## src/rtl/cordic_link_pkg.sv

```systemverilog
// Shared types and constants for the host side of the CORDIC byte link.
package cordic_link_pkg;

  typedef enum logic [1:0] {StIdle, StTx, StRx, StRsp} state_e;

  localparam int unsigned TX_BYTES = 4;
  localparam int unsigned RX_BYTES = 6;
  localparam int unsigned DEFAULT_TIMEOUT_CYC = 1024;

  // Byte positions on the link, least significant byte first.
  localparam logic [2:0] IdxXLo  = 3'd0;
  localparam logic [2:0] IdxXHi  = 3'd1;
  localparam logic [2:0] IdxYLo  = 3'd2;
  localparam logic [2:0] IdxYHi  = 3'd3;
  localparam logic [2:0] IdxMagLo   = 3'd0;
  localparam logic [2:0] IdxPhaseLo = 3'd2;

  function automatic logic [7:0] tx_byte(logic [15:0] x, logic [15:0] y, logic [2:0] idx);
    logic [7:0] b;
    case (idx)
      IdxXLo:  b = x[7:0];
      IdxXHi:  b = x[15:8];
      IdxYLo:  b = y[7:0];
      IdxYHi:  b = y[15:8];
      default: b = 8'h00;
    endcase
    return b;
  endfunction

endpackage

```

## src/rtl/cordic_link_watchdog.sv

```systemverilog
// Link inactivity counter: fires once LIMIT counted cycles pass without a clear.
module cordic_link_watchdog #(
  parameter int unsigned LIMIT = 1024
) (
  input  logic clk,
  input  logic rst_n,
  input  logic clear,
  input  logic en,
  output logic expired
);

  localparam int unsigned CntW = $clog2(LIMIT) + 1;

  logic [CntW-1:0] cnt_q;

  always_ff @(posedge clk) begin
    if (!rst_n) begin
      cnt_q <= '0;
    end else if (clear) begin
      cnt_q <= '0;
    end else if (en) begin
      cnt_q <= cnt_q + 1'b1;
    end
  end

  // Fires on the cycle whose increment would reach LIMIT.
  assign expired = en && !clear && (cnt_q == CntW'(LIMIT - 1));

endmodule

```

## src/rtl/cordic_link_host.sv

```systemverilog
// Host endpoint of the CORDIC byte link: 4-byte request out, 6-byte reply in.
// Optional watchdog abort enabled by defining CORDIC_HOST_TIMEOUT_EN.
module cordic_link_host
  import cordic_link_pkg::*;
#(
  parameter int unsigned WIDTH       = 16,
  parameter int unsigned PHASE_W     = 32,
  parameter int unsigned TIMEOUT_CYC = DEFAULT_TIMEOUT_CYC
) (
  input  logic               clk,
  input  logic               rst_n,
  input  logic               req_valid,
  output logic               req_ready,
  input  logic [WIDTH-1:0]   req_x,
  input  logic [WIDTH-1:0]   req_y,
  output logic               rsp_valid,
  input  logic               rsp_ready,
  output logic [WIDTH-1:0]   rsp_mag,
  output logic [PHASE_W-1:0] rsp_phase,
  output logic               rsp_timeout,
  output logic [7:0]         link_data_out,
  output logic               link_in_valid,
  input  logic               link_in_ready,
  input  logic [7:0]         link_data_in,
  input  logic               link_out_valid,
  output logic               link_out_ready
);

  localparam logic [2:0] TxLast = 3'(TX_BYTES - 1);
  localparam logic [2:0] RxLast = 3'(RX_BYTES - 1);

  state_e state_q, state_d;
  logic [2:0]         idx_q, idx_d;
  logic [WIDTH-1:0]   x_q, x_d, y_q, y_d;
  logic [39:0]        rx_buf_q, rx_buf_d;
  logic               req_ready_q, req_ready_d;
  logic               rsp_valid_q, rsp_valid_d;
  logic               rsp_timeout_q, rsp_timeout_d;
  logic [WIDTH-1:0]   mag_q, mag_d;
  logic [PHASE_W-1:0] phase_q, phase_d;
  logic [7:0]         data_out_q, data_out_d;
  logic               in_valid_q, in_valid_d;
  logic               out_ready_q, out_ready_d;
  logic               tx_hs, rx_hs;

  assign tx_hs = in_valid_q && link_in_ready;
  assign rx_hs = out_ready_q && link_out_valid;

`ifdef CORDIC_HOST_TIMEOUT_EN
  logic wd_clear, wd_en, wd_expired;

  assign wd_en    = (state_q == StTx) || (state_q == StRx);
  assign wd_clear = ((state_q == StIdle) && req_valid) || tx_hs || rx_hs;

  cordic_link_watchdog #(
    .LIMIT(TIMEOUT_CYC)
  ) u_watchdog (
    .clk    (clk),
    .rst_n  (rst_n),
    .clear  (wd_clear),
    .en     (wd_en),
    .expired(wd_expired)
  );
`else
  logic unused_timeout_cyc;
  assign unused_timeout_cyc = ^TIMEOUT_CYC;
`endif

  always_comb begin
    state_d       = state_q;
    idx_d         = idx_q;
    x_d           = x_q;
    y_d           = y_q;
    rx_buf_d      = rx_buf_q;
    req_ready_d   = req_ready_q;
    rsp_valid_d   = rsp_valid_q;
    rsp_timeout_d = rsp_timeout_q;
    mag_d         = mag_q;
    phase_d       = phase_q;
    data_out_d    = data_out_q;
    in_valid_d    = in_valid_q;
    out_ready_d   = out_ready_q;

    unique case (state_q)
      StIdle: begin
        if (req_valid) begin
          x_d         = req_x;
          y_d         = req_y;
          req_ready_d = 1'b0;
          data_out_d  = tx_byte(req_x, req_y, IdxXLo);
          in_valid_d  = 1'b1;
          idx_d       = '0;
          state_d     = StTx;
        end
      end
      StTx: begin
        if (tx_hs) begin
          if (idx_q == TxLast) begin
            in_valid_d  = 1'b0;
            out_ready_d = 1'b1;
            idx_d       = IdxMagLo;
            state_d     = StRx;
          end else begin
            idx_d      = idx_q + 3'd1;
            data_out_d = tx_byte(x_q, y_q, idx_q + 3'd1);
          end
        end
      end
      StRx: begin
        if (rx_hs) begin
          if (idx_q == RxLast) begin
            // Final phase byte goes straight to the output register.
            mag_d         = rx_buf_q[15:0];
            phase_d       = {link_data_in, rx_buf_q[39:8*IdxPhaseLo]};
            out_ready_d   = 1'b0;
            rsp_valid_d   = 1'b1;
            rsp_timeout_d = 1'b0;
            idx_d         = '0;
            state_d       = StRsp;
          end else begin
            rx_buf_d[{idx_q, 3'b000} +: 8] = link_data_in;
            idx_d = idx_q + 3'd1;
          end
        end
      end
      StRsp: begin
        if (rsp_ready) begin
          rsp_valid_d = 1'b0;
          req_ready_d = 1'b1;
          state_d     = StIdle;
        end
      end
      default: state_d = StIdle;
    endcase

`ifdef CORDIC_HOST_TIMEOUT_EN
    if (wd_expired) begin
      in_valid_d    = 1'b0;
      out_ready_d   = 1'b0;
      mag_d         = '0;
      phase_d       = '0;
      rsp_timeout_d = 1'b1;
      rsp_valid_d   = 1'b1;
      idx_d         = '0;
      state_d       = StRsp;
    end
`endif
  end

  always_ff @(posedge clk) begin
    if (!rst_n) begin
      state_q       <= StIdle;
      idx_q         <= '0;
      x_q           <= '0;
      y_q           <= '0;
      rx_buf_q      <= '0;
      req_ready_q   <= 1'b1;
      rsp_valid_q   <= 1'b0;
      rsp_timeout_q <= 1'b0;
      mag_q         <= '0;
      phase_q       <= '0;
      data_out_q    <= '0;
      in_valid_q    <= 1'b0;
      out_ready_q   <= 1'b0;
    end else begin
      state_q       <= state_d;
      idx_q         <= idx_d;
      x_q           <= x_d;
      y_q           <= y_d;
      rx_buf_q      <= rx_buf_d;
      req_ready_q   <= req_ready_d;
      rsp_valid_q   <= rsp_valid_d;
      rsp_timeout_q <= rsp_timeout_d;
      mag_q         <= mag_d;
      phase_q       <= phase_d;
      data_out_q    <= data_out_d;
      in_valid_q    <= in_valid_d;
      out_ready_q   <= out_ready_d;
    end
  end

  assign req_ready      = req_ready_q;
  assign rsp_valid      = rsp_valid_q;
  assign rsp_timeout    = rsp_timeout_q;
  assign rsp_mag        = mag_q;
  assign rsp_phase      = phase_q;
  assign link_data_out  = data_out_q;
  assign link_in_valid  = in_valid_q;
  assign link_out_ready = out_ready_q;

endmodule
```

## config.mk

```make
export PLATFORM = ihp-sg13g2
export DESIGN_NAME = cordic_link_host
export DESIGN_NICKNAME = d
export VERILOG_FILES = /design/src/rtl/cordic_link_pkg.sv /design/src/rtl/cordic_link_watchdog.sv /design/src/rtl/cordic_link_host.sv
export SDC_FILE = /design/constraint.sdc
export NUM_CORES = 1
export LEC_CHECK = 0
export BUFFER_PORTS_ARGS = -buffer_cell sg13g2_buf_2
export CAP_MARGIN = 20
export CORE_MARGIN = 22
export CORE_UTILIZATION = 51
export DETAILED_ROUTE_END_ITERATION = 6
export PLACE_DENSITY = 0.78
export SYNTH_ARGS = -nofsm -noshare
export SYNTH_HDL_FRONTEND = slang
export SYNTH_HIERARCHICAL = 1
export SYNTH_SLANG_ARGS = --single-unit
```

## constraint.sdc

```tcl
create_clock -name clk -period 1.1 [get_ports clk]
set_clock_uncertainty 0.1 [all_clocks]
set_input_delay 0.055 -clock clk [delete_from_list [all_inputs] [get_ports clk]]
set_output_delay 0.055 -clock clk [all_outputs]
set_load 0.03 [all_outputs]
```

## ihp-sg13g2_excerpts/config.mk

```make
# Excerpt of ihp-sg13g2/config.mk
# A value set with ?= is a default, which the design's own settings replace.
export DONT_USE_CELLS += \
sg13g2_lgcp_1 \
sg13g2_sighold \
sg13g2_slgcp_1 \
sg13g2_dfrbp_2
export IO_PLACER_V ?= Metal2
export IO_PLACER_H ?= Metal3
export MIN_ROUTING_LAYER    ?= Metal2
export MAX_ROUTING_LAYER    ?= Metal5
```

## ihp-sg13g2_excerpts/tech.lef

```lef
# Excerpt of ihp-sg13g2/lef/sg13g2_tech.lef
LAYER Metal2
  TYPE ROUTING ;
  DIRECTION VERTICAL ;
  PITCH 0.48 ;
  WIDTH 0.20 ;
END Metal2
LAYER Metal3
  TYPE ROUTING ;
  DIRECTION HORIZONTAL ;
  PITCH 0.42 ;
  WIDTH 0.20 ;
END Metal3
LAYER Metal4
  TYPE ROUTING ;
  DIRECTION VERTICAL ;
  PITCH 0.48 ;
  WIDTH 0.20 ;
END Metal4
LAYER Metal5
  TYPE ROUTING ;
  DIRECTION HORIZONTAL ;
  PITCH 0.42 ;
  WIDTH 0.20 ;
END Metal5
# Excerpt of ihp-sg13g2/lef/sg13g2_stdcell.lef
SITE CoreSite
  CLASS CORE ;
  SIZE 0.48 BY 3.78 ;
END CoreSite
```

## ihp-sg13g2_excerpts/setRC.tcl

```tcl
# Excerpt of ihp-sg13g2/setRC.tcl
# kohm/um and pF/um, for estimates until the routed wires are extracted.
set_layer_rc -layer Metal2 -resistance 2.53519E-03 -capacitance 1.69121E-04
set_layer_rc -layer Metal3 -resistance 1.54329E-03 -capacitance 1.82832E-04
set_layer_rc -layer Metal4 -resistance 6.31424E-04 -capacitance 1.66454E-04
set_layer_rc -layer Metal5 -resistance 6.84051E-04 -capacitance 8.57431E-05
set_wire_rc -signal -resistance 2.07259E-03 -capacitance 1.73072E-04
set_wire_rc -clock -resistance 2.48603E-03 -capacitance 1.44812E-04
```

## ihp-sg13g2_excerpts/cells.lib

```liberty
/* Excerpt of the cell library that the flow read, with its values unchanged. Cells: for some kinds
   of gate, the type with the most total area after synthesis (run 1). It also covers part of the
   worst setup path after synthesis (run 1). Some of that path's arcs have their delay table, with
   only the index points near the path's slews and loads. The other tables are samples, cut to their
   first index points. Everything else is left out. */
/* ihp-sg13g2/lib/sg13g2_stdcell_typ_1p20V_25C.lib */
library (sg13g2_stdcell_typ_1p20V_25C) {
  delay_model : table_lookup;
  capacitive_load_unit (1,pf);
  leakage_power_unit : "1pW";
  time_unit : "1ns";
  voltage_unit : "1V";
  input_threshold_pct_fall : 50;
  input_threshold_pct_rise : 50;
  nom_temperature : 25;
  nom_voltage : 1.2;
  output_threshold_pct_fall : 50;
  output_threshold_pct_rise : 50;
  slew_lower_threshold_pct_fall : 20;
  slew_lower_threshold_pct_rise : 20;
  slew_upper_threshold_pct_fall : 80;
  slew_upper_threshold_pct_rise : 80;
  operating_conditions (sg13g2_stdcell_typ_1p20V_25C) {
    process : 1;
    temperature : 25;
    voltage : 1.2;
  }
  lu_table_template (TIMING_DELAY_7x7ds1) {
    variable_1 : input_net_transition;
    variable_2 : total_output_net_capacitance;
  }
  power_lut_template (passive_POWER_7x1ds1) {
    variable_1 : input_transition_time;
  }
  cell (sg13g2_a21oi_1) {
    area : 9.072;
    cell_leakage_power : 114.477;
    pin (Y) {
      direction : "output";
      function : "!((A1*A2)+B1)";
      max_capacitance : 0.3;
      timing () {
        related_pin : "A1";
        timing_sense : negative_unate;
        timing_type : combinational;
        cell_rise (TIMING_DELAY_7x7ds1) {
          index_1 ("0.0186, 0.0966, 0.174");
          index_2 ("0.001, 0.0234");
          values ( \
            "0.0469102, 0.178703", \
            "0.0726478, 0.211162", \
            "0.0867366, 0.238452" \
          );
        }
      }
    }
    pin (A1) {
      direction : "input";
      capacitance : 0.00301392;
    }
    pin (A2) {
      direction : "input";
      capacitance : 0.00304949;
    }
    pin (B1) {
      direction : "input";
      capacitance : 0.00287829;
    }
  }
  cell (sg13g2_and4_1) {
    area : 14.5152;
    pin (X) {
      direction : "output";
      function : "(A*B*C*D)";
      max_capacitance : 0.3;
      timing () {
        related_pin : "B";
        timing_sense : positive_unate;
        timing_type : combinational;
        cell_rise (TIMING_DELAY_7x7ds1) {
          index_1 ("0.0186, 0.0966, 0.174");
          index_2 ("0.001, 0.0234");
          values ( \
            "0.127583, 0.210797", \
            "0.157046, 0.240545", \
            "0.18056, 0.26552" \
          );
        }
      }
    }
    pin (A) {
      direction : "input";
      capacitance : 0.00236977;
    }
    pin (B) {
      direction : "input";
      capacitance : 0.00249579;
    }
    pin (C) {
      direction : "input";
      capacitance : 0.00249119;
    }
    pin (D) {
      direction : "input";
      capacitance : 0.00249915;
    }
  }
  cell (sg13g2_buf_1) {
    area : 7.2576;
    pin (X) {
      direction : "output";
      function : "A";
      max_capacitance : 0.3;
      timing () {
        related_pin : "A";
        timing_sense : positive_unate;
        timing_type : combinational;
        cell_rise (TIMING_DELAY_7x7ds1) {
          index_1 ("0.0186, 0.0966");
          index_2 ("0.001, 0.0234");
          values ( \
            "0.0497009, 0.115315", \
            "0.0829743, 0.149228" \
          );
        }
      }
    }
    pin (A) {
      direction : "input";
      capacitance : 0.00226339;
    }
  }
  cell (sg13g2_buf_4) {
    area : 14.5152;
    pin (X) {
      direction : "output";
      function : "A";
      max_capacitance : 1.2;
      timing () {
        related_pin : "A";
        timing_sense : positive_unate;
        timing_type : combinational;
        cell_rise (TIMING_DELAY_7x7ds1) {
          index_1 ("0.0186, 0.0966");
          index_2 ("0.001, 0.0936");
          values ( \
            "0.0708627, 0.146472", \
            "0.112562, 0.189354" \
          );
        }
      }
    }
    pin (A) {
      direction : "input";
      capacitance : 0.00370215;
    }
  }
  cell (sg13g2_buf_8) {
    area : 23.5872;
    cell_leakage_power : 692.69;
    pin (X) {
      direction : "output";
      function : "A";
      max_capacitance : 2.4;
      timing () {
        related_pin : "A";
        timing_sense : positive_unate;
        timing_type : combinational;
        cell_rise (TIMING_DELAY_7x7ds1) {
          index_1 ("0.0186, 0.0966, 0.174");
          index_2 ("0.001, 0.1872");
          values ( \
            "0.0558704, 0.128711", \
            "0.0936785, 0.167695", \
            "0.118276, 0.194256" \
          );
        }
      }
    }
    pin (A) {
      direction : "input";
      capacitance : 0.00856578;
    }
  }
  cell (sg13g2_dfrbpq_1) {
    area : 48.9888;
    cell_leakage_power : 510.516;
    pin (Q) {
      direction : "output";
      function : "IQ";
      max_capacitance : 0.3;
      timing () {
        related_pin : "CLK";
        timing_sense : non_unate;
        timing_type : rising_edge;
        cell_rise (TIMING_DELAY_7x7ds1) {
          index_1 ("0.0186, 0.0966");
          index_2 ("0.0234, 0.039, 0.0648");
          values ( \
            "0.221556, 0.264872, 0.336742", \
            "0.259702, 0.303134, 0.374646" \
          );
        }
      }
    }
    pin (CLK) {
      direction : "input";
      capacitance : 0.00276968;
      internal_power () {
        rise_power (passive_POWER_7x1ds1) {
          index_1 ("0.0186, 0.0966, 0.174");
          values ( \
            "0.0110468, 0.0106605, 0.0106869" \
          );
        }
      }
    }
    pin (D) {
      direction : "input";
      capacitance : 0.00141962;
    }
    pin (RESET_B) {
      direction : "input";
      capacitance : 0.00508666;
    }
    ff (IQ,IQN) {
      clear : "RESET_B'";
      clocked_on : "CLK";
      next_state : "D";
    }
  }
  cell (sg13g2_nand2_1) {
    area : 7.2576;
    cell_leakage_power : 81.2456;
    pin (Y) {
      direction : "output";
      function : "!(A*B)";
      max_capacitance : 0.3;
      timing () {
        related_pin : "B";
        timing_sense : negative_unate;
        timing_type : combinational;
        cell_fall (TIMING_DELAY_7x7ds1) {
          index_1 ("0.0186, 0.0966");
          index_2 ("0.001, 0.0234, 0.039");
          values ( \
            "0.0350609, 0.128175, 0.191859", \
            "0.0596944, 0.16506, 0.229528" \
          );
        }
      }
    }
    pin (A) {
      direction : "input";
      capacitance : 0.00288593;
    }
    pin (B) {
      direction : "input";
      capacitance : 0.00297812;
    }
  }
}
```

# Use of the excerpt's cells after synthesis (run 1)
# synth_cells_by_type
cell_type	n	total_area_um2
dfrbpq_1	137	6711.5
a21oi_1	121	1097.7
nand2_1	148	1074.1
buf_8	10	235.9
buf_1	22	159.7
and4_1	3	43.5
buf_4	3	43.5
other types (25)	244	2449.4
total	688	11815.3

# Worst setup path after synthesis (run 1), arc by arc
# Ideal clock, no wire load.
# synth_path_start
path_kind	register -> register
launch_clock_arrival_ns	0.0000
# synth_path_arcs
cell_type	arc	edge_in_out	input_transition_ns	load_pF	arc_delay_ns
dfrbpq_1	CLK to Q	rise to rise	0.0000	0.0386	0.2547
and2_1	A to X	rise to rise	0.1640	0.0023	0.1210
buf_1	A to X	rise to rise	0.0290	0.0144	0.0934
and4_1	B to X	rise to rise	0.0681	0.0039	0.1569
buf_4	A to X	rise to rise	0.0432	0.0274	0.1057
buf_8	A to X	rise to rise	0.0450	0.0357	0.0823
buf_8	A to X	rise to rise	0.0322	0.0310	0.0742
nand2_1	B to Y	rise to fall	0.0294	0.0030	0.0471
a21oi_1	A1 to Y	fall to rise	0.0334	0.0014	0.0542
# synth_path_end
arrival_time_ns	0.9895
required_ns	0.8738
slack_ns	-0.1157

==> results of run 1 <==
## worst max-delay path, delay by kind of cell, from the launching register on
family	cells	cell delay, ns
flops	1	0.19
compound gates	2	0.26
simple gates	2	0.26
buf+inv	3	0.34
## cell usage in the layout, fill, tap and decap left out, types with 7 or more instances in the layout
cell,instances
mux2_1,11
a21o_1,16
buf_2,131
and2_1,14
a21oi_1,41
tiehi,137
o21ai_1,25
nand2_2,120
nand3_1,11
nand4_1,12
dlygate4sd3_1,45
buf_16,40
nand2_1,29
dfrbpq_1,130
buf_4,7
dfrbpq_2,7
buf_1,58
nand2b_1,81
buf_8,62
inv_1,21
a221oi_1,10
a21oi_2,80
## cells by family after synthesis
logic type	Yosys count	synth area share
compound gates	173	0.143
flops	137	0.568
other cells	2	0.00123
mux	11	0.0169
buf+inv	69	0.0596
simple gates	296	0.212
## power groups by stage
stage | Sequential, mW | Clock (mW) | Combinational, mW
4_1_cts | 6.94 | 6.20 | 0.777
2_1_floorplan | 7.01 | 0 | 0.313
6_report | 6.95 | 6.32 | 1.03
5_1_grt | 6.96 | 6.55 | 1.09
3_5_place_dp | 6.99 | 0 | 0.648
3_3_place_gp | 6.99 | 0 | 0.639
## flip-flops by register name, summed over array words and instances, names as in the netlist
name,flops
idx_q,3
link_data_out,8
link_in_valid,1
link_out_ready,1
req_ready,1
rsp_mag,16
rsp_phase,32
rsp_valid,1
rx_buf_q,40
state_q,2
x_q,16
y_q,16
## per-stage QoR
step           utilization  TNS [ns]  std cells
2_1_floorplan            -    -0.378        824
3_3_place_gp         0.639     -5.08        996
3_5_place_dp         0.639     -6.90        996
4_1_cts              0.774     -2.48       1112
5_1_grt              0.823    -15.15       1119
6_report             0.823     -7.62       1119
## metal layers
metal,wire (microns),vias to the layer above,share of wire,global-route usage
Metal1,-,3140,-,-
Metal2,19200,3223,0.54,0.279
Metal3,12700,445,0.36,0.143
Metal4,3580,7,0.10,0.00220
Metal5,86,-,0.0024,0
## cell type report
| cell class | instances | area, sq um |
|---|---|---|
| clock buffers | 50 | 1510 |
| clock inverters | 9 | 49.0 |
| fillers | 682 | 4070 |
| inverters | 12 | 65.3 |
| multi-input cells | 480 | 5300 |
| flip-flops and latches | 137 | 6720 |
| tie cells | 138 | 1000 |
| repair buffers | 293 | 4210 |
## worst paths after layout
check / startpoint / endpoint / slack (ns) / cells after the start
max: idx_q[0] / link_data_out[1] / -0.19 / 7
min: req_y[6] / y_q[6] / 0.14 / 4
max reg2reg: idx_q[0] / link_data_out[1] / -0.19 / 7
min reg2reg: rsp_phase[17] / rsp_phase[17] / 0.19 / 2
## timing repair
item	4_1_cts	5_1_grt
pin swaps	37	90
resized for setup	98	175
hold buffers	45	0
endpoints found under the setup margin	114	136
endpoints found under the hold margin	94	0
setup buffers	12	7
## synth_stat cells (10+ instances only)
cell | count | share of area
dfrbpq_1 | 137 | 0.57
a21o_1 | 16 | 0.017
buf_8 | 10 | 0.020
and2_1 | 14 | 0.011
inv_1 | 12 | 0.0055
nand2b_1 | 85 | 0.065
a221oi_1 | 10 | 0.012
a21oi_1 | 121 | 0.093
buf_1 | 22 | 0.014
buf_2 | 22 | 0.017
o21ai_1 | 25 | 0.019
nand3_1 | 11 | 0.0084
nand2_1 | 148 | 0.091
mux2_1 | 11 | 0.017
nand4_1 | 12 | 0.011
==> metrics, run 1 <==
run status=finished with violations; failing checks=max-fanout violations, negative setup slack; Core ar.=22,900 sq um; vias per cell=6.09; Clock Tree Buf Depth=3; final period utilization=1.17; routability cong.=roughly 0.53; Congestion Overflow GR=0; Hold Violations, Final=0; CTS sink cnt=137; post-DP HPWL=approximately 19,000 microns; Internal=11.7 mW; CP dominant cell by count=buf_1; Final WS setup=-0.188 ns; starting density of the core=0.515; final hold slack=between 0.1 and 0.15 ns; crit start category=flip-flop; CTS Root Cell=buf_8; antenna violations before repair=0; Initial DRC Count=660; chip width=approximately 200 microns; wire per inst=31.8 microns; WL final=35,600 microns; Critical Path Fanout Max=4; Chip Height=approximately 200 microns; CTS tree=done; H-tree level count=5; slowest stage cell, crit path=dfrbpq_2; Layout Area Growth over Synthesis=59.7%; crit-path cells=buf_2, nand2b_1, buf_1, nor2_2, buf_1, a221oi_1, o21ai_1; GRT Util Overall=0.102; Setup crit end kind=flip-flop; final setup fails=about 130; Syn Area/Cell=around 17 sq um; first-pass GRT wire length=between 40,000 and 50,000 microns; Worst Setup Slack post-DPL=-0.159 ns; final slew viol count=0; Total Nets Final=1,157; Worst Tran Pin Value=0.241 ns; Max Cap Viol=0; worst path arrival time=1.41 ns; Worst Hold Class=in2reg; clock network power share=0.442; Net Sw Frac=0.181; max-fanout violation count=1; VDD IR max=0.00827 V; Seq/Total Area, Yosys=0.568; switching power=2.59 mW; Warnings, synthesis=3; static leakage=~470 nW; Reg clk slew, reported paths=about 0.030 ns; Fmax=between 700 and 800 MHz; kind of critical path=reg2reg; Synth Register Bits=between 100 and 150; Pwr Total=14.3 mW; Placed Area=14,600 sq um; Remaining DRCs=0; Antenna diodes=0; Clk Latency, worst-skew pair=0.37 ns; RSZ-0062 raised after global routing=true; Main synth FF type=dfrbpq_1; pwr/cell area=758 nW/um^2; largest net degree at the start of global routing=17; DIE AREA=just under 40,000 sq um; combinational power share=0.072; mapped cell area=11,800 sq um; CTS Buf Count=between 40 and 50; I/O pins=107; share of layout cells above drive strength 1=0.415; TAP cells=0; first-pass iteration count of the detailed router=5; vias in the first global route=6,392; IO Port Bufs=105; vias=6,815; fin crit period=1.29 ns; Rows=40; Required @ worst endpoint=around 1.2 ns; post-synthesis cell type count=32; finished layout cell area=~19,000 sq um; biggest cell delay along the critical path=0.19 ns; Seq pwr share=0.486; Antenna Nets Post-Route=0; Cells after Synth=688; Slew HR=0.904
Power figures use the tool's default switching activity.
==> run 2, diff against run 1 <==
--- a/config.mk
+++ b/config.mk
@@ -7,6 +7,7 @@
 export LEC_CHECK = 0
 export BUFFER_PORTS_ARGS = -buffer_cell sg13g2_buf_2
 export CAP_MARGIN = 20
+export CORE_ASPECT_RATIO = 1.75
 export CORE_MARGIN = 22
 export CORE_UTILIZATION = 51
 export DETAILED_ROUTE_END_ITERATION = 6
==> run 2 against run 1 <==
Effect of this change:
- the run still ends with max-fanout violations, negative setup slack unresolved
- die area rose by 1.4%
- sequential share of layout area rose by 1.2 points
- cell count did not move
- total power fell by 1.2%
- non-clock buffer count rose by 1
- first-iteration DRC count fell by 38%
- critical path depth did not move
==> metrics, run 2 (synthesis gave the netlist of run 1 again) <==
run status=finished with violations; failing checks=max-fanout violations, negative setup slack; VDD IR max=0.0104 V; CP dominant cell by count=buf_2; max FFs per register=40; WL final=between 20,000 and 30,000 microns; commonest non-fill, non-tap cell in the layout=tiehi; final hold slack=0.136 ns; Seq pwr share=0.492; Chip Height=245 microns; hold path endpoint=y_q[1]; Clk Latency, worst-skew pair=0.37 ns; Antenna Nets Post-Route=0; H-tree level count=5; final slew viol count=0; biggest cell delay along the critical path=around 0.20 ns; final setup fails=between 100 and 150; GRT Util Overall=0.0932; routability cong.=between 0.5 and 0.6; vias per cell=5.60; Antenna diodes=0; starting density of the core=0.514; first-pass iteration count of the detailed router=4; share of layout cells above drive strength 1=0.364; CTS tree=done; Hold Path Stages=4; CTS sink cnt=137; Layout Area Growth over Synthesis=54.3%; worst path arrival time=1.38 ns; Setup crit end kind=flip-flop; clock network power share=0.436; CTS Buf Count=49; Initial DRC Count=408; Congestion Overflow GR=0; Worst Tran Pin Value=between 0.2 and 0.25 ns; largest net degree at the start of global routing=17; max-fanout violation count=1; Worst Hold Class=in2reg; wire per inst=26.4 microns; post-DP HPWL=18,900 microns; switching power=2.41 mW; TAP cells=0; CTS Root Cell=buf_8; Reg clk slew, reported paths=0.03 ns; Rows=53; final period utilization=1.12; Required @ worst endpoint=roughly 1.3 ns; Fmax=814 MHz; first-pass GRT wire length=41,600 microns; IO Port Bufs=105; RR Startpoint=idx_q[1]; Final WS setup=-0.129 ns; Clock Tree Buf Depth=3; DIE AREA=roughly 40,000 sq um; Core ar.=roughly 23,000 sq um; hold wc startpoint=req_y[1]; finished layout cell area=roughly 18,000 sq um; vias=6,263; Net Sw Frac=0.170; Internal=11.7 mW; Critical Path Fanout Max=5; kind of critical path=reg2reg; most frequent cells in the layout=137 x tiehi, 136 x buf_2, 130 x dfrbpq_1; Remaining DRCs=0; combinational power share=0.072; most flop-heavy register=rx_buf_q; Total Nets Final=1,158; worst reg-to-reg setup slack=-0.13 ns; fin crit period=1.23 ns; Placed Area=approximately 14,000 sq um; Slew HR=0.903; static leakage=479 nW; RSZ-0062 raised after global routing=true; slowest stage cell, crit path=dfrbpq_2; crit start category=flip-flop; I/O pins=107; Hold Violations, Final=0; Reg-to-Reg End=rx_buf_q[30]; antenna violations before repair=0; Max Cap Viol=0; chip width=159 microns; crit-path cells=buf_2, nand3b_1, buf_1, nor3_2, buf_2, nand2b_1, a21oi_2; path depth of the worst reg2reg path=7; pwr/cell area=775 nW/um^2; vias in the first global route=6,069
[run 2: changes by cell type in the layout (fill, tap and decap cells not counted), moves of 2 or more]
| cell | before | now |
|---|---|---|
| nor3_2 | 3 | 1 |
| buf_8 | 62 | 74 |
| a21oi_1 | 41 | 69 |
| a21oi_2 | 80 | 52 |
| nor3_1 | 1 | 3 |
| inv_1 | 21 | 19 |
| nand2_1 | 29 | 62 |
| buf_4 | 7 | 9 |
| nand2_2 | 120 | 87 |
| buf_16 | 40 | 25 |
| buf_2 | 131 | 136 |
| buf_1 | 58 | 54 |
[run 2: worst max-delay path by stage]
stage	startpoint	to	slack, ns	depth (start not counted)
finish	idx_q[1]	rx_buf_q[30]	-0.13	7
detailed placement	state_q[0]	idx_q[1]	-0.11	6
floorplan	idx_q[1]	rx_buf_q[6]	-0.03	7
global route	idx_q[1]	rx_buf_q[30]	-0.19	7
global placement	state_q[1]	rx_buf_q[9]	-0.08	6
CTS	idx_q[1]	rx_buf_q[7]	-0.04	6
[run 2: critical path: cells and delay by family, from the launching register on]
family / cells / cell delay (ns)
compound gates: 1 / 0.06
simple gates: 3 / 0.40
buf+inv: 3 / 0.35
flops: 1 / 0.20
[run 2: cell type report]
| class | instances | area (sq um) |
|---|---|---|
| Tie cell | 138 | 1000 |
| Sequential cell | 137 | 6720 |
| Inverter | 12 | 72.6 |
| Timing Repair Buffer | 294 | 3870 |
| Fill cell | 835 | 4750 |
| Multi-Input combinational cell | 480 | 5010 |
| Clock buffer | 49 | 1500 |
| Clock inverter | 9 | 49.0 |
[run 2: per-layer routing]
| layer | track usage | vias up | wire length, microns |
|---|---|---|---|
| Metal4 | 0.00185 | 0 | 1710 |
| Metal5 | 0 | - | 0 |
| Metal2 | 0.263 | 2894 | 16900 |
| Metal1 | - | 3138 | - |
| Metal3 | 0.125 | 231 | 10900 |
[run 2: timing repair]
| action | in CTS | in global routing |
|---|---|---|
| gates resized for setup | 51 | 171 |
| setup buffers | 13 | 11 |
| endpoints found under the hold margin | 97 | 0 |
| pin swaps | 21 | 83 |
| hold buffers | 45 | 0 |
| gates cloned | 0 | 0 |
| endpoints found under the setup margin | 118 | 136 |
[run 2: metrics by stage]
step | utilization | setup slack (ns) | setup TNS [ns] | instances | power (mW)
2_1_floorplan | - | -0.0250 | -0.378 | 824 | 7.32
3_3_place_gp | 0.628 | -0.0768 | -2.70 | 992 | 7.60
3_5_place_dp | 0.628 | -0.107 | -4.28 | 992 | 7.61
4_1_cts | 0.745 | -0.0370 | -1.03 | 1108 | 13.9
5_1_grt | 0.793 | -0.185 | -11.56 | 1119 | 14.5
6_report | 0.793 | -0.129 | -4.95 | 1119 | 14.1
[run 2: power by group through the flow]
stage               combinational (mW)  sequential, mW  clock, mW
floorplan                        0.313            7.01          0
global placement                 0.605            6.99          0
global route                      1.08            6.95       6.44
finish                            1.02            6.95       6.16
CTS                              0.753            6.94       6.17
detailed placement               0.614            6.99          0
==> run 3, diff against run 2 <==
--- a/config.mk
+++ b/config.mk
@@ -5,13 +5,15 @@
 export SDC_FILE = /design/constraint.sdc
 export NUM_CORES = 1
 export LEC_CHECK = 0
-export BUFFER_PORTS_ARGS = -buffer_cell sg13g2_buf_2
+export BUFFER_PORTS_ARGS = -buffer_cell sg13g2_buf_1
 export CAP_MARGIN = 20
+export CELL_PAD_IN_SITES_DETAIL_PLACEMENT = 1
+export CELL_PAD_IN_SITES_GLOBAL_PLACEMENT = 1
 export CORE_ASPECT_RATIO = 1.75
 export CORE_MARGIN = 22
-export CORE_UTILIZATION = 51
+export CORE_UTILIZATION = 41
 export DETAILED_ROUTE_END_ITERATION = 6
-export PLACE_DENSITY = 0.78
+export PLACE_DENSITY_LB_ADDON = 0.1
 export SYNTH_ARGS = -nofsm -noshare
 export SYNTH_HDL_FRONTEND = slang
 export SYNTH_HIERARCHICAL = 1
==> run 3 against run 2 <==
Effect of this change:
- the run still ends with max-fanout violations, negative setup slack unresolved
- core utilization shrank 13 points
- die area grew 19%
- first-iteration DRC count shrank 12%
- clock power grew 2%
- via count shrank 1.3%
- cell count grew 2.9%
- critical path depth is the same
- non-clock buffer count grew 32
- critical endpoint is now link_data_out[1]
- largest cell class unchanged
==> metrics, run 3 (synthesis gave the netlist of run 1 again) <==
pwr/cell area=746 nW/um^2; finished layout cell area=19,100 sq um; Fmax=837 MHz; vias=6,180; Layout Area Growth over Synthesis=61.3%; first-pass iteration count of the detailed router=4; share of layout cells above drive strength 1=0.323; Worst Tran Pin Value=0.318 ns; GRT Util Overall=0.0884; Metal4 WL post-DR=1050 microns; Total Nets Final=1,190; Critical Path Fanout Max=6; vias per cell=5.36; WL final=31,900 microns; Clk Latency, worst-skew pair=0.38 ns; Chip Height=269 microns; Metal2 wire length=19,700 microns; wire per inst=approximately 28 microns; Core ar.=around 29,000 sq um; H-tree level count=5; area of the multi-input gates=5290 sq um; routability cong.=0.525; Pwr Total=about 14 mW; clock network power share=0.440; slowest stage cell, crit path=a221oi_1; Rows=59; Antenna diodes=0; Clock Tree Buf Depth=3; first-pass GRT wire length=46,000 microns; DIE AREA=46,300 sq um; static leakage=645 nW; fin crit period=about 1.2 ns; Setup crit end kind=flip-flop; most frequent cells in the layout=183 x buf_1, 137 x tiehi, 130 x dfrbpq_1; vias in the first global route=6,488; Net Sw Frac=0.175; kind of critical path=reg2reg; antenna violations before repair=0; Max Cap Viol=0; largest net degree at the start of global routing=17; hold wc startpoint=link_out_valid; combinational power share=0.071; switching power=2.49 mW; FF+latch area=6720 sq um; commonest non-fill, non-tap cell in the layout=buf_1; final slew viol count=0; Cell Count Post-Placement=1,004; max-fanout violation count=1; starting density of the core=0.413; Util after Layout=0.667; worst path arrival time=1.33 ns; CTS tree=done; CTS Buf Count=49; failing checks=max-fanout violations, negative setup slack; IO Port Bufs=105; crit-path cells=buf_4, nand2b_1, buf_1, nor2_1, buf_8, a221oi_1, o21ai_1; RSZ-0062 raised after global routing=true; Antenna Nets Post-Route=0; Initial DRC Count=359; Final WS setup=-0.0953 ns; RR Startpoint=idx_q[0]; crit start category=flip-flop; critical path's top delay family=compound AO/OA/AOI/OAI gates; Hold Violations, Final=0; Seq pwr share=0.489; Bufs and invs on worst path=3; Internal=roughly 12 mW; post-DP HPWL=22,000 microns; VDD IR max=roughly 0.015 V; most flop-heavy register=rx_buf_q; final period utilization=1.09; Metal3 wire len=between 10,000 and 15,000 microns; Non-Filler Instances=1,152; Remaining DRCs=0; Required @ worst endpoint=1.24 ns; final setup fails=112; run status=finished with violations; I/O pins=107; biggest cell delay along the critical path=0.24 ns; Slew HR=0.873; CTS sink cnt=137; Placed Area=14,500 sq um; Congestion Overflow GR=0; max FFs per register=40; Worst Setup Slack post-DPL=-0.177 ns; Reg clk slew, reported paths=0.03 ns; TAP cells=0; chip width=172 microns; Worst Hold Class=in2reg; Worst Setup SP=idx_q[0]; CTS Root Cell=buf_8; fillcell total=between 1,500 and 2,000
run 3: cell count changes in the layout (fill, tap and decap cells not counted), moves of 4 or more:
cell     before  now
buf_1        54  183
buf_16       25   38
nand2_1      62   36
buf_2       136   29
nand2_2      87  113
a21oi_1      69   39
a21oi_2      52   82
buf_4         9    5
run 3: power groups by stage:
stage / logic (mW) / clock network [mW] / registers (mW)
floorplan: 0.313 / 0 / 7.01
global placement: 0.626 / 0 / 6.99
detailed placement: 0.644 / 0 / 6.99
CTS: 0.819 / 6.29 / 6.94
global route: 1.09 / 6.57 / 6.95
finish: 1.01 / 6.26 / 6.95
run 3: repair_timing:
action | CTS | global route
pin swaps | 51 | 80
endpoints found under the setup margin | 133 | 136
hold endpoints to repair | 86 | 2
setup buffers | 27 | 26
hold buffers | 43 | 1
gates resized for setup | 123 | 179
run 3: tightest hold or removal path: cells and delay by family:
family	cells	cell delay, ns
AND/OR/NAND/NOR	3	0.19
AO/OA/AOI/OAI	1	0.05
buffers and inverters	2	0.15
run 3: layout make-up:
cell class,instances,area share
multi-input combinational,480,0.278
inverter,12,0.00362
sequential,137,0.353
clock buffer,50,0.0793
timing repair buffer,326,0.231
tie,138,0.0526
clock inverter,9,0.00257
run 3: through the flow:
| stage | setup TNS (ns) | hold WS (ns) |
|---|---|---|
| final | -5.12 | 0.0124 |
| after global routing | -11.43 | 0.000873 |
| after CTS | -3.77 | -0.231 |
| after detailed placement | -10.12 | 0.127 |
| after global placement | -5.77 | 0.122 |
| after floorplan | -0.378 | 0.0539 |
run 3: layer usage:
metal,part of all wire,global-route usage,vias to the layer above
Metal5,0,0,-
Metal4,0.033,0,0
Metal2,0.62,0.255,2847
Metal1,-,-,3215
Metal3,0.35,0.113,118
run 3: worst paths after layout:
check,endpoint,slack (ns),cells past startpoint
min reg2reg,x_q[9],0.19,2
max reg2reg,link_data_out[1],-0.1,7
max,link_data_out[1],-0.1,7
min,rx_buf_q[21],0.01,6
